==> config.mk <==
export PLATFORM = asap7
export DESIGN_NAME = datapath_seq_flat
export DESIGN_NICKNAME = d
export VERILOG_FILES = /design/src/rtl/datapath_pkg.sv /design/src/rtl/datapath_seq_if.sv /design/src/rtl/datapath_seq_regfile.sv /design/src/rtl/datapath_seq.sv /design/src/flat_wrapper.sv
export SDC_FILE = /design/constraint.sdc
export NUM_CORES = 1
export LEC_CHECK = 0
export ABC_CLOCK_PERIOD_IN_PS = 350
export BUFFER_PORTS_ARGS = -buffer_cell BUFx2_ASAP7_75t_R
export CORE_MARGIN = 1
export CORE_UTILIZATION = 23
export CORNER = BC
export DETAILED_ROUTE_END_ITERATION = 8
export SYNTH_ARGS = -nofsm -noshare
export SYNTH_HDL_FRONTEND = slang
export SYNTH_HIERARCHICAL = 1
export SYNTH_MINIMUM_KEEP_SIZE = 0
export SYNTH_SLANG_ARGS = --single-unit
==> constraint.sdc <==
# times in ps, capacitances in fF
create_clock -name clk -period 350 [get_ports clk]
set_input_delay 105 -clock clk [delete_from_list [all_inputs] [get_ports clk]]
set_output_delay 105 -clock clk [all_outputs]
set_load 2 [all_outputs]
==> src/rtl/datapath_pkg.sv <==
// -----------------------------------------------------------------------------
// datapath_pkg
// Shared encodings for the self-sequencing datapath: ALU op and B-shifter
// codes, the sequencer state enum, the {V,N,Z} status bit positions and a
// helper that sizes register-address fields from the register-file depth.
// -----------------------------------------------------------------------------
package datapath_pkg;

  typedef enum logic [1:0] {
    ALU_ADD = 2'b00,
    ALU_SUB = 2'b01,
    ALU_AND = 2'b10,
    ALU_MVN = 2'b11
  } alu_op_e;

  typedef enum logic [1:0] {
    SH_NONE = 2'b00,
    SH_LSL1 = 2'b01,
    SH_LSR1 = 2'b10,
    SH_ASR1 = 2'b11
  } shift_e;

  typedef enum logic [1:0] {
    ST_IDLE  = 2'b00,
    ST_READ  = 2'b01,
    ST_EXEC  = 2'b10,
    ST_WRITE = 2'b11
  } state_e;

  // Bit positions inside the 3-bit status word {V,N,Z}.
  localparam int unsigned STAT_V = 2;
  localparam int unsigned STAT_N = 1;
  localparam int unsigned STAT_Z = 0;

  // Register-address width for a register file of depth n (never below 1).
  function automatic int unsigned rw_of(input int unsigned n);
    return (n > 1) ? $clog2(n) : 1;
  endfunction

endpackage

==> src/rtl/datapath_seq_if.sv <==
// -----------------------------------------------------------------------------
// datapath_seq_if
// Request/completion bundle between a controller (master) and datapath_seq
// (slave). One register-transfer operation is offered per req_valid/req_ready
// handshake; done pulses once when its write-back stage has finished.
//   req_valid/req_ready : handshake, accepted when both high at a rising edge
//   req_op, req_shift   : ALU operation and B-operand shift
//   req_rn/rm/rd        : A source, B source, destination register
//   req_asel_zero       : A operand forced to 0
//   req_bsel_imm        : B operand taken from req_imm
//   req_write           : perform register write-back
//   req_vsel_in         : write back external data instead of C
//   req_loads           : update status flags
//   done                : one-cycle completion pulse
// -----------------------------------------------------------------------------
interface datapath_seq_if #(
  parameter int WIDTH = 16,
  parameter int NREGS = 8
);

  localparam int RW = datapath_pkg::rw_of(NREGS);

  logic             req_valid;
  logic             req_ready;
  logic [1:0]       req_op;
  logic [1:0]       req_shift;
  logic [RW-1:0]    req_rn;
  logic [RW-1:0]    req_rm;
  logic [RW-1:0]    req_rd;
  logic             req_asel_zero;
  logic             req_bsel_imm;
  logic [WIDTH-1:0] req_imm;
  logic             req_write;
  logic             req_vsel_in;
  logic             req_loads;
  logic             done;

  modport master (
    output req_valid, req_op, req_shift, req_rn, req_rm, req_rd,
           req_asel_zero, req_bsel_imm, req_imm, req_write, req_vsel_in,
           req_loads,
    input  req_ready, done
  );

  modport slave (
    input  req_valid, req_op, req_shift, req_rn, req_rm, req_rd,
           req_asel_zero, req_bsel_imm, req_imm, req_write, req_vsel_in,
           req_loads,
    output req_ready, done
  );

endinterface

==> src/rtl/datapath_seq_regfile.sv <==
// -----------------------------------------------------------------------------
// datapath_seq_regfile
// NREGS x WIDTH register file with one write port, two read selects whose
// data the sequencer captures into its A/B registers, and a combinational
// debug read port. All entries clear asynchronously on rst; entry 0 is an
// ordinary writable register.
//   clk, rst               : clock, async active-high reset
//   i_we, i_waddr, i_wdata : write port (takes effect at the rising edge)
//   i_raddr_a/o_rdata_a    : A read select / data
//   i_raddr_b/o_rdata_b    : B read select / data
//   i_dbg_addr/o_dbg_data  : debug read
// -----------------------------------------------------------------------------
module datapath_seq_regfile
  import datapath_pkg::*;
#(
  parameter int WIDTH = 16,
  parameter int NREGS = 8
) (
  input  logic                      clk,
  input  logic                      rst,
  input  logic                      i_we,
  input  logic [rw_of(NREGS)-1:0]   i_waddr,
  input  logic [WIDTH-1:0]          i_wdata,
  input  logic [rw_of(NREGS)-1:0]   i_raddr_a,
  input  logic [rw_of(NREGS)-1:0]   i_raddr_b,
  input  logic [rw_of(NREGS)-1:0]   i_dbg_addr,
  output logic [WIDTH-1:0]          o_rdata_a,
  output logic [WIDTH-1:0]          o_rdata_b,
  output logic [WIDTH-1:0]          o_dbg_data
);

  logic [WIDTH-1:0] r_mem [NREGS];

  always_ff @(posedge clk or posedge rst) begin
    if (rst) begin
      for (int i = 0; i < NREGS; i++) begin
        r_mem[i] <= '0;
      end
    end else if (i_we) begin
      r_mem[i_waddr] <= i_wdata;
    end
  end

  assign o_rdata_a  = r_mem[i_raddr_a];
  assign o_rdata_b  = r_mem[i_raddr_b];
  assign o_dbg_data = r_mem[i_dbg_addr];

endmodule

==> src/rtl/datapath_seq.sv <==
// -----------------------------------------------------------------------------
// datapath_seq
// Self-sequencing register-transfer datapath. A request accepted in IDLE is
// latched into an op register and then walks READ -> EXEC -> WRITE -> IDLE:
//   READ  : A/B operands captured from the register file or immediate/zero
//   EXEC  : B shifted, ALU result captured into C, optional {V,N,Z} update
//   WRITE : optional write-back of C or datapath_in; done pulses next cycle
// Ports:
//   clk, reset     : clock, async active-high reset (clears all state)
//   bus            : request/completion interface (slave side)
//   datapath_in    : external write-back data, sampled at the WRITE edge
//   datapath_out   : C register
//   status         : {V,N,Z}
//   dbg_addr/data  : combinational register-file peek
// -----------------------------------------------------------------------------
module datapath_seq
  import datapath_pkg::*;
#(
  parameter int WIDTH = 16,
  parameter int NREGS = 8
) (
  input  logic                     clk,
  input  logic                     reset,
  datapath_seq_if.slave            bus,
  input  logic [WIDTH-1:0]         datapath_in,
  output logic [WIDTH-1:0]         datapath_out,
  output logic [2:0]               status,
  input  logic [rw_of(NREGS)-1:0]  dbg_addr,
  output logic [WIDTH-1:0]         dbg_data
);

  localparam int RW = rw_of(NREGS);

  // Sequencer
  state_e                   r_state;
  state_e                   w_next;
  logic                     w_ready;
  logic                     w_accept;
  logic                     w_we;

  // Op register
  alu_op_e                  r_op;
  shift_e                   r_shift;
  logic [RW-1:0]            r_rn;
  logic [RW-1:0]            r_rm;
  logic [RW-1:0]            r_rd;
  logic                     r_asel_zero;
  logic                     r_bsel_imm;
  logic [WIDTH-1:0]         r_imm;
  logic                     r_write;
  logic                     r_vsel_in;
  logic                     r_loads;

  // Datapath
  logic signed [WIDTH-1:0]  r_a;
  logic signed [WIDTH-1:0]  r_b;
  logic signed [WIDTH-1:0]  r_c;
  logic [2:0]               r_status;
  logic                     r_done;
  logic [WIDTH-1:0]         w_rdata_a;
  logic [WIDTH-1:0]         w_rdata_b;
  logic [WIDTH-1:0]         w_wdata;
  logic signed [WIDTH-1:0]  w_bs;
  logic signed [WIDTH-1:0]  w_result;
  logic                     w_ovf;

  // One-position B shifter; LSR fills with zero, ASR replicates the sign.
  function automatic logic signed [WIDTH-1:0] f_shift(
    input logic signed [WIDTH-1:0] b,
    input shift_e                  sh
  );
    case (sh)
      SH_LSL1: f_shift = b <<< 1;
      SH_LSR1: f_shift = $signed({1'b0, b[WIDTH-1:1]});
      SH_ASR1: f_shift = b >>> 1;
      default: f_shift = b;
    endcase
  endfunction

  // ALU returning {overflow, result}. Overflow is the two's-complement
  // signed overflow of ADD/SUB and is always 0 for the logic ops.
  function automatic logic [WIDTH:0] f_alu(
    input logic signed [WIDTH-1:0] a,
    input logic signed [WIDTH-1:0] b,
    input alu_op_e                 op
  );
    logic signed [WIDTH-1:0] r;
    logic                    v;
    r = '0;
    v = 1'b0;
    case (op)
      ALU_ADD: begin
        r = a + b;
        v = (a[WIDTH-1] == b[WIDTH-1]) && (r[WIDTH-1] != a[WIDTH-1]);
      end
      ALU_SUB: begin
        r = a - b;
        v = (a[WIDTH-1] != b[WIDTH-1]) && (r[WIDTH-1] != a[WIDTH-1]);
      end
      ALU_AND: r = a & b;
      default: r = ~b;
    endcase
    f_alu = {v, r};
  endfunction

  // Sequencer: state register
  always_ff @(posedge clk or posedge reset) begin
    if (reset) begin
      r_state <= ST_IDLE;
    end else begin
      r_state <= w_next;
    end
  end

  // Sequencer: next state and per-state strobes
  always_comb begin
    w_next  = r_state;
    w_ready = 1'b0;
    w_we    = 1'b0;
    case (r_state)
      ST_IDLE: begin
        w_ready = 1'b1;
        if (bus.req_valid) begin
          w_next = ST_READ;
        end
      end
      ST_READ:  w_next = ST_EXEC;
      ST_EXEC:  w_next = ST_WRITE;
      ST_WRITE: begin
        w_next = ST_IDLE;
        w_we   = r_write;
      end
      default:  w_next = ST_IDLE;
    endcase
  end

  assign w_accept = w_ready & bus.req_valid;

  // Accept: request fields frozen for the whole operation
  always_ff @(posedge clk or posedge reset) begin
    if (reset) begin
      r_op        <= ALU_ADD;
      r_shift     <= SH_NONE;
      r_rn        <= '0;
      r_rm        <= '0;
      r_rd        <= '0;
      r_asel_zero <= 1'b0;
      r_bsel_imm  <= 1'b0;
      r_imm       <= '0;
      r_write     <= 1'b0;
      r_vsel_in   <= 1'b0;
      r_loads     <= 1'b0;
    end else if (w_accept) begin
      r_op        <= alu_op_e'(bus.req_op);
      r_shift     <= shift_e'(bus.req_shift);
      r_rn        <= bus.req_rn;
      r_rm        <= bus.req_rm;
      r_rd        <= bus.req_rd;
      r_asel_zero <= bus.req_asel_zero;
      r_bsel_imm  <= bus.req_bsel_imm;
      r_imm       <= bus.req_imm;
      r_write     <= bus.req_write;
      r_vsel_in   <= bus.req_vsel_in;
      r_loads     <= bus.req_loads;
    end
  end

  assign w_bs                = f_shift(r_b, r_shift);
  assign {w_ovf, w_result}   = f_alu(r_a, w_bs, r_op);

  // READ -> EXEC boundary: operand capture; EXEC -> WRITE boundary: C/flags
  always_ff @(posedge clk or posedge reset) begin
    if (reset) begin
      r_a      <= '0;
      r_b      <= '0;
      r_c      <= '0;
      r_status <= '0;
    end else begin
      case (r_state)
        ST_READ: begin
          r_a <= r_asel_zero ? '0 : $signed(w_rdata_a);
          r_b <= r_bsel_imm ? $signed(r_imm) : $signed(w_rdata_b);
        end
        ST_EXEC: begin
          r_c <= w_result;
          if (r_loads) begin
            r_status[STAT_Z] <= (w_result == '0);
            r_status[STAT_N] <= w_result[WIDTH-1];
            r_status[STAT_V] <= w_ovf;
          end
        end
        default: ;
      endcase
    end
  end

  // WRITE -> IDLE boundary: completion pulse for the cycle after write-back
  always_ff @(posedge clk or posedge reset) begin
    if (reset) begin
      r_done <= 1'b0;
    end else begin
      r_done <= (r_state == ST_WRITE);
    end
  end

  assign w_wdata = r_vsel_in ? datapath_in : r_c;

  datapath_seq_regfile #(
    .WIDTH (WIDTH),
    .NREGS (NREGS)
  ) u_regfile (
    .clk        (clk),
    .rst        (reset),
    .i_we       (w_we),
    .i_waddr    (r_rd),
    .i_wdata    (w_wdata),
    .i_raddr_a  (r_rn),
    .i_raddr_b  (r_rm),
    .i_dbg_addr (dbg_addr),
    .o_rdata_a  (w_rdata_a),
    .o_rdata_b  (w_rdata_b),
    .o_dbg_data (dbg_data)
  );

  assign bus.req_ready = w_ready;
  assign bus.done      = r_done;
  assign datapath_out  = r_c;
  assign status        = r_status;

endmodule

==> src/flat_wrapper.sv <==
// flat-port wrapper written by rule: the top's interface ports become plain ports
module datapath_seq_flat import datapath_pkg::*;
#(
  parameter int WIDTH = 16,
  parameter int NREGS = 8
)
  (clk, reset, datapath_in, datapath_out, status, dbg_addr, dbg_data, bus_req_valid, bus_req_op, bus_req_shift, bus_req_rn, bus_req_rm, bus_req_rd, bus_req_asel_zero, bus_req_bsel_imm, bus_req_imm, bus_req_write, bus_req_vsel_in, bus_req_loads, bus_req_ready, bus_done);
  datapath_seq_if #(.WIDTH(WIDTH), .NREGS(NREGS)) bus_i ();
  input  logic clk;
  input  logic reset;
  input  logic [WIDTH-1:0] datapath_in;
  output logic [WIDTH-1:0] datapath_out;
  output logic [2:0] status;
  input  logic [rw_of(NREGS)-1:0] dbg_addr;
  output logic [WIDTH-1:0] dbg_data;
  input wire logic [$bits(bus_i.req_valid)-1:0] bus_req_valid;
  input wire logic [$bits(bus_i.req_op)-1:0] bus_req_op;
  input wire logic [$bits(bus_i.req_shift)-1:0] bus_req_shift;
  input wire logic [$bits(bus_i.req_rn)-1:0] bus_req_rn;
  input wire logic [$bits(bus_i.req_rm)-1:0] bus_req_rm;
  input wire logic [$bits(bus_i.req_rd)-1:0] bus_req_rd;
  input wire logic [$bits(bus_i.req_asel_zero)-1:0] bus_req_asel_zero;
  input wire logic [$bits(bus_i.req_bsel_imm)-1:0] bus_req_bsel_imm;
  input wire logic [$bits(bus_i.req_imm)-1:0] bus_req_imm;
  input wire logic [$bits(bus_i.req_write)-1:0] bus_req_write;
  input wire logic [$bits(bus_i.req_vsel_in)-1:0] bus_req_vsel_in;
  input wire logic [$bits(bus_i.req_loads)-1:0] bus_req_loads;
  output wire logic [$bits(bus_i.req_ready)-1:0] bus_req_ready;
  output wire logic [$bits(bus_i.done)-1:0] bus_done;
  assign bus_i.req_valid = bus_req_valid;
  assign bus_i.req_op = bus_req_op;
  assign bus_i.req_shift = bus_req_shift;
  assign bus_i.req_rn = bus_req_rn;
  assign bus_i.req_rm = bus_req_rm;
  assign bus_i.req_rd = bus_req_rd;
  assign bus_i.req_asel_zero = bus_req_asel_zero;
  assign bus_i.req_bsel_imm = bus_req_bsel_imm;
  assign bus_i.req_imm = bus_req_imm;
  assign bus_i.req_write = bus_req_write;
  assign bus_i.req_vsel_in = bus_req_vsel_in;
  assign bus_i.req_loads = bus_req_loads;
  assign bus_req_ready = bus_i.req_ready;
  assign bus_done = bus_i.done;
  datapath_seq #(.WIDTH(WIDTH), .NREGS(NREGS)) u_core (.clk(clk), .reset(reset), .bus(bus_i), .datapath_in(datapath_in), .datapath_out(datapath_out), .status(status), .dbg_addr(dbg_addr), .dbg_data(dbg_data));
endmodule
* Word-level counts from Yosys, hierarchy flattened
Index checks and enable logic that the tools add are counted.
** Cells by class
- $add $sub $neg :: 2
- Eq/ne operators :: 13
- Order comparisons :: 5
- Reductions and logical operators :: 7
- Bitwise operators :: 7
- Mux-type cells :: 22
** Operators by type and width (number)
- $mux W16 :: 10
- $bmux W16 S3 :: 3
- $bwmux W128 :: 1
- $pmux W16 S3 :: 2
- $demux W16 S3 :: 1
- $add A16 B16 Y16 :: 1
- $and A16 B16 Y16 :: 1
- $ge A4 B4 Y1 const B :: 4
- $logic_not A16 Y1 :: 1
- $not A16 Y16 :: 1
- $not A3 Y4 :: 4
- $sub A16 B16 Y16 :: 1
- $eq A2 B2 Y1 const B :: 5
- $pmux W2 S4 :: 1
- $eq A2 B1 Y1 const B :: 3
- $logic_not A2 Y1 :: 2
- $lt A4 B1 Y1 const B :: 1
- $logic_and A1 B1 Y1 :: 3
- $ne A1 B1 Y1 :: 3
- $mux W1 :: 2
- $mux W2 :: 1
- $ne A2 B2 Y1 const B :: 1
- $pmux W1 S2 :: 1
- $reduce_and A2 Y1 :: 1
- other kinds (2) :: 2
** Word-level totals
- Input port bits :: 56
- Output and inout port bits :: 37
- Bits in registers :: 216
- Word-level logic and storage cells :: 81

* Depth between registers and ports, before layout
- Depth after elaboration :: 6
- Depth in mapped cells :: 17
- Gate-level depth less buffers :: 15

* Hierarchy
The synthesis kept the hierarchy.
** Modules (own cells, without submodules)
- datapath_seq_regfile :: times used 1, cells each 1021, area each 133.553 µm², seq. area each 48.522 µm²
- datapath_seq :: times used 1, cells each 856, area each 109.860 µm², seq. area each 33.359 µm²

* Worst setup path before layout
Ideal clock, no wire load.
- Path type :: reg-to-reg
- From :: reg u_core.r_shift[0]
- To :: reg u_core.r_status[0], in the netlist u_core/status[0]
- Setup slack :: -49.9 ps
- Path buffers :: 1
- Library setup time :: 14.9 ps
- Cell stages (with the launch flop) :: 16
- Required time :: 335.1 ps
- Period minus slack after synthesis :: 399.9 ps
- Data arrival time :: 385.0 ps
- Cells stage by stage :: DFFASRHQNx1 > BUFx2 > NAND2x1 > OA211x2 > NOR2x1 > FAx1 > INVx1 > AO21x1 > AO32x1 > AND3x1 > OR3x1 > AOI22x1 > AND5x1 > AND5x2 > AND5x1 > AO32x2
** On the way
- Cells in the longest elaborated chain, start to end :: 5
- Elaborated cells on any way between the ends :: 10
- Those cells by class :: 2 x add/sub; 3 x eq/ne; 2 x mux; 2 x bitwise; 1 x reduce/logical
** Ends and longest elaborated chain
- start, declared :: RTL line datapath_seq.sv:43 : shift_e r_shift;
- start signal, assigned :: RTL line datapath_seq.sv:155 : r_shift <= shift_e'(bus.req_shift);
- $eq A2 B2 Y1 or $eq A2 B1 Y1 (tied branches) :: RTL line datapath_seq.sv:72 : case (sh)
- $pmux W16 S3 * :: RTL line datapath_seq.sv:72
- $sub A16 B16 Y16, or another cell as far along :: RTL line datapath_seq.sv:97 : r = a - b;
- $pmux W16 S3 * :: RTL line datapath_seq.sv:91 : case (op)
- $logic_not A16 Y1 * :: RTL line datapath_seq.sv:187 : r_status[STAT_Z] <= (w_result == '0);
- end signal, assigned by index :: RTL line datapath_seq.sv:187
- end signal, assigned by index :: RTL line datapath_seq.sv:188 : r_status[STAT_N] <= w_result[WIDTH-1];
- end signal, assigned by index :: RTL line datapath_seq.sv:189 : r_status[STAT_V] <= w_ovf;
- end, declared :: RTL line datapath_seq.sv:58 : logic [2:0] r_status;
Every way passes the cells marked *; elsewhere a longest branch is shown, timed or not.
A chain may end at the register's enable or synchronous reset.

* Worst setup path after layout
Same ends and word-level chain as after synthesis.

==> metrics.txt <==
dpl hpwl 5120 µm; clk root buf BUFx8; Gate Count Post-Synth 1877; share of layout cells above drive strength 1 38.7%; RSZ-0062 raised after global routing true; post-layout power 8.94 mW; DRT antenna net count 0; FFs w/ async S/R, synth 100%; Via-to-Cell Ratio 7.65; worst skew pair latency 67 ps; io pins 93; H-Tree Depth 1; FF+latch count, synth 216; worst-path fanout max 11; Multi-input gate area 140 µm²; hold endpoint u_core/r_b[15]; total grt overflow 0; required time of the critical path 398 ps; via count 19.2k; Num CTS Buffers 15; Mapped Avg Cell Area 0.130 µm²; vias in the first global route 15.9k; crit path capture type flop; placed cell areas 267 µm²; Design Area, Final 276 µm²; synthesized area 243 µm²; reg-to-reg endpoint u_core/status[0]; R2R depth 13; post-cts hold buffer count 0; register area share after synthesis 33.6%; Starting Density 23.1%; CTS Sinks 216; failing checks negative setup slack; DR WL/cell 2.82 µm; startpoint type of the worst setup path flop; type of the worst setup path flop to flop; first-pass detailed-route iteration total 4; Max Cap Viol 0; GRT Util Overall 6.77%; maximum clock frequency 2800 MHz; die height 34.5 µm; setup TNS -7.09 ps; Port Buf Inserts 92; Tightest Pin Transition 208 ps; Slew Viols, Final 0; RR Startpoint u_core/r_shift[0]; die area 1190 µm²; Ys Warns 34; Final WS setup -7.09 ps; Leakage 156 nW; number of remaining DRC errors 0; CP arrival 406 ps; outcome finished, violations left; largest net degree at the start of global routing 57; Post-synth top flop DFFASRHQNx1; fin crit share 102%; Inserted Diodes 0; DRT Wirelength 7100 µm; final hold viol count 0; hold_sp u_core/r_b[15]; GPL Wtd Cong 0.606; VDD IR-drop max 8.51 mV; max_slew headroom 35.0%; Hold Crit Depth 1; Die Wd 34.5 µm; most common cell after layout, fill and taps aside NAND2x1; pwr dens 32400 nW/µm²; CTS max path bufs 3; # setup viols final 1; first-pass GRT wire length 9950 µm; most frequent cells in the layout NAND2x1 (409), OA211x2 (220), DFFASRHQNx1 (216), TIEHIx1 (216), OA21x2 (198); Yosys cell types 51; R2R setup slack -7 ps; P&R area growth vs syn 13.3%; Tmin final 357 ps; DR iter-0 viols 508; clk slew on worst S/H paths 14 ps; core area 1050 µm²; CTS tree built; # rows 120; storage element area 81.9 µm²; clock skew 6.92 ps; worst min path class flop to flop; Fill cells 4771; NumNets Final 2262
==> worst max path at each step <==
stage / from / endpoint / depth (start not counted)
after floorplan: u_core/r_shift[0] / u_core/status[0] / 15
after global placement: dbg_addr[1] / dbg_data[1] / 6
after detailed placement: dbg_addr[1] / dbg_data[1] / 6
after CTS: u_core/r_shift[0] / u_core/status[0] / 13
after global routing: u_core/r_shift[1] / u_core/status[0] / 16
final: u_core/r_shift[0] / u_core/status[0] / 13
==> per-layer routing <==
layer | up-vias | part of all wire (%) | routed length (µm) | global-route usage, %
M1 | 6949 | - | - | -
M2 | 11100 | 38 | 2670 | 15.4
M3 | 1047 | 52 | 3680 | 14.8
M4 | 141 | 7.7 | 545 | 0.979
M5 | 2 | 2.8 | 199 | 1.44
M6 | 2 | 0 | 0 | 0
M7 | - | 0.014 | 1 | 0
==> synthesized netlist by cell type (6+ instances only) <==
| cell type | instances | area share (%) |
|---|---|---|
| AND2x2 | 71 | 2.6 |
| AND2x4 | 7 | 0.42 |
| AND3x1 | 30 | 1.1 |
| AO211x2 | 8 | 0.77 |
| AO21x1 | 96 | 3.5 |
| AO221x1 | 14 | 0.84 |
| AO32x1 | 7 | 0.34 |
| AOI211x1 | 13 | 0.93 |
| AOI21x1 | 32 | 1.5 |
| AOI221x1 | 6 | 0.50 |
| BUFx12f | 13 | 1.4 |
| BUFx2 | 75 | 2.2 |
| BUFx3 | 22 | 0.79 |
| BUFx4f | 12 | 0.58 |
| BUFx6f | 11 | 0.66 |
| DFFASRHQNx1 | 216 | 34 |
| INVx1 | 168 | 3.0 |
| MAJx2 | 12 | 0.65 |
| NAND2x1 | 409 | 15 |
| NOR2x1 | 36 | 1.3 |
| NOR2x2 | 6 | 0.36 |
| OA211x2 | 220 | 11 |
| OA21x2 | 198 | 8.3 |
| OA221x2 | 6 | 0.58 |
| OAI21x1 | 16 | 0.77 |
| OR2x2 | 25 | 0.90 |
| OR3x1 | 25 | 0.90 |
| OR4x1 | 53 | 2.2 |
| XNOR2x2 | 15 | 0.99 |
==> critical path, cell delays in order (launching register included) <==
cell	delay, ps
DFFASRHQNx1	50
BUFx6f	18
BUFx6f	15
AND2x2	19
AOI211x1	13
OA221x2	39
OR4x1	25
OA211x2	28
AOI211x1	16
XNOR2x1	17
OA211x2	22
AND5x2	29
AND5x1	26
AO32x2	21
==> registers in the layout, summed over array words and instances, names as in the netlist, 2 cells and up <==
signal / flops
u_core/datapath_out: 16
u_core/r_a: 16
u_core/r_b: 16
u_core/r_imm: 16
u_core/r_op: 2
u_core/r_rd: 3
u_core/r_rm: 3
u_core/r_rn: 3
u_core/r_shift: 2
u_core/r_state: 2
u_core/status: 3
u_core/u_regfile/r_mem: 128
==> per-stage QoR <==
stage               util [%]  instances  hold WS [ps]  setup WS [ps]
floorplan                  -       2091          38.0          -20.3
finish                  26.2       2514          45.8          -7.09
detailed placement      25.4       2477          44.9          -4.62
CTS                     26.1       2506          45.1          -3.67
global route            26.2       2514          46.4          -15.2
global placement        25.4       2477          45.0          -5.74
==> cell families after synthesis <==
family	after synthesis	synth area share (%)
simple gates	685	25.7
compound gates	634	29.7
buf+inv	306	8.85
flops	216	33.6
xor+xnor	20	1.32
fa+ha+maj	14	0.815
other cells	2	0.0359
==> repair_timing <==
action	4_1_cts	5_1_grt
setup buffers	2	3
resized for setup	2	13
endpoints found under the setup margin	3	15
pin swaps	10	15
gates cloned	1	5
hold endpoints to repair	0	0
==> power by group <==
group	internal, mW	leakage [nW]	switching [mW]
Sequential	1.63	25.2	0.614
Clock	0.428	5.71	0.389
Combinational	2.92	125	2.97
Total	4.97	156	3.97
==> area by class of cell <==
cell class              instances  area share [%]
multi-input cells            1356            50.9
flip-flops and latches        216            29.7
repair buffers                226            7.58
tie cells                     216            3.42
well taps                     301            3.18
inverters                     173            2.85
clock buffers                  20            1.87
clock inverters                 6           0.491
Power figures use the tool's default switching activity.
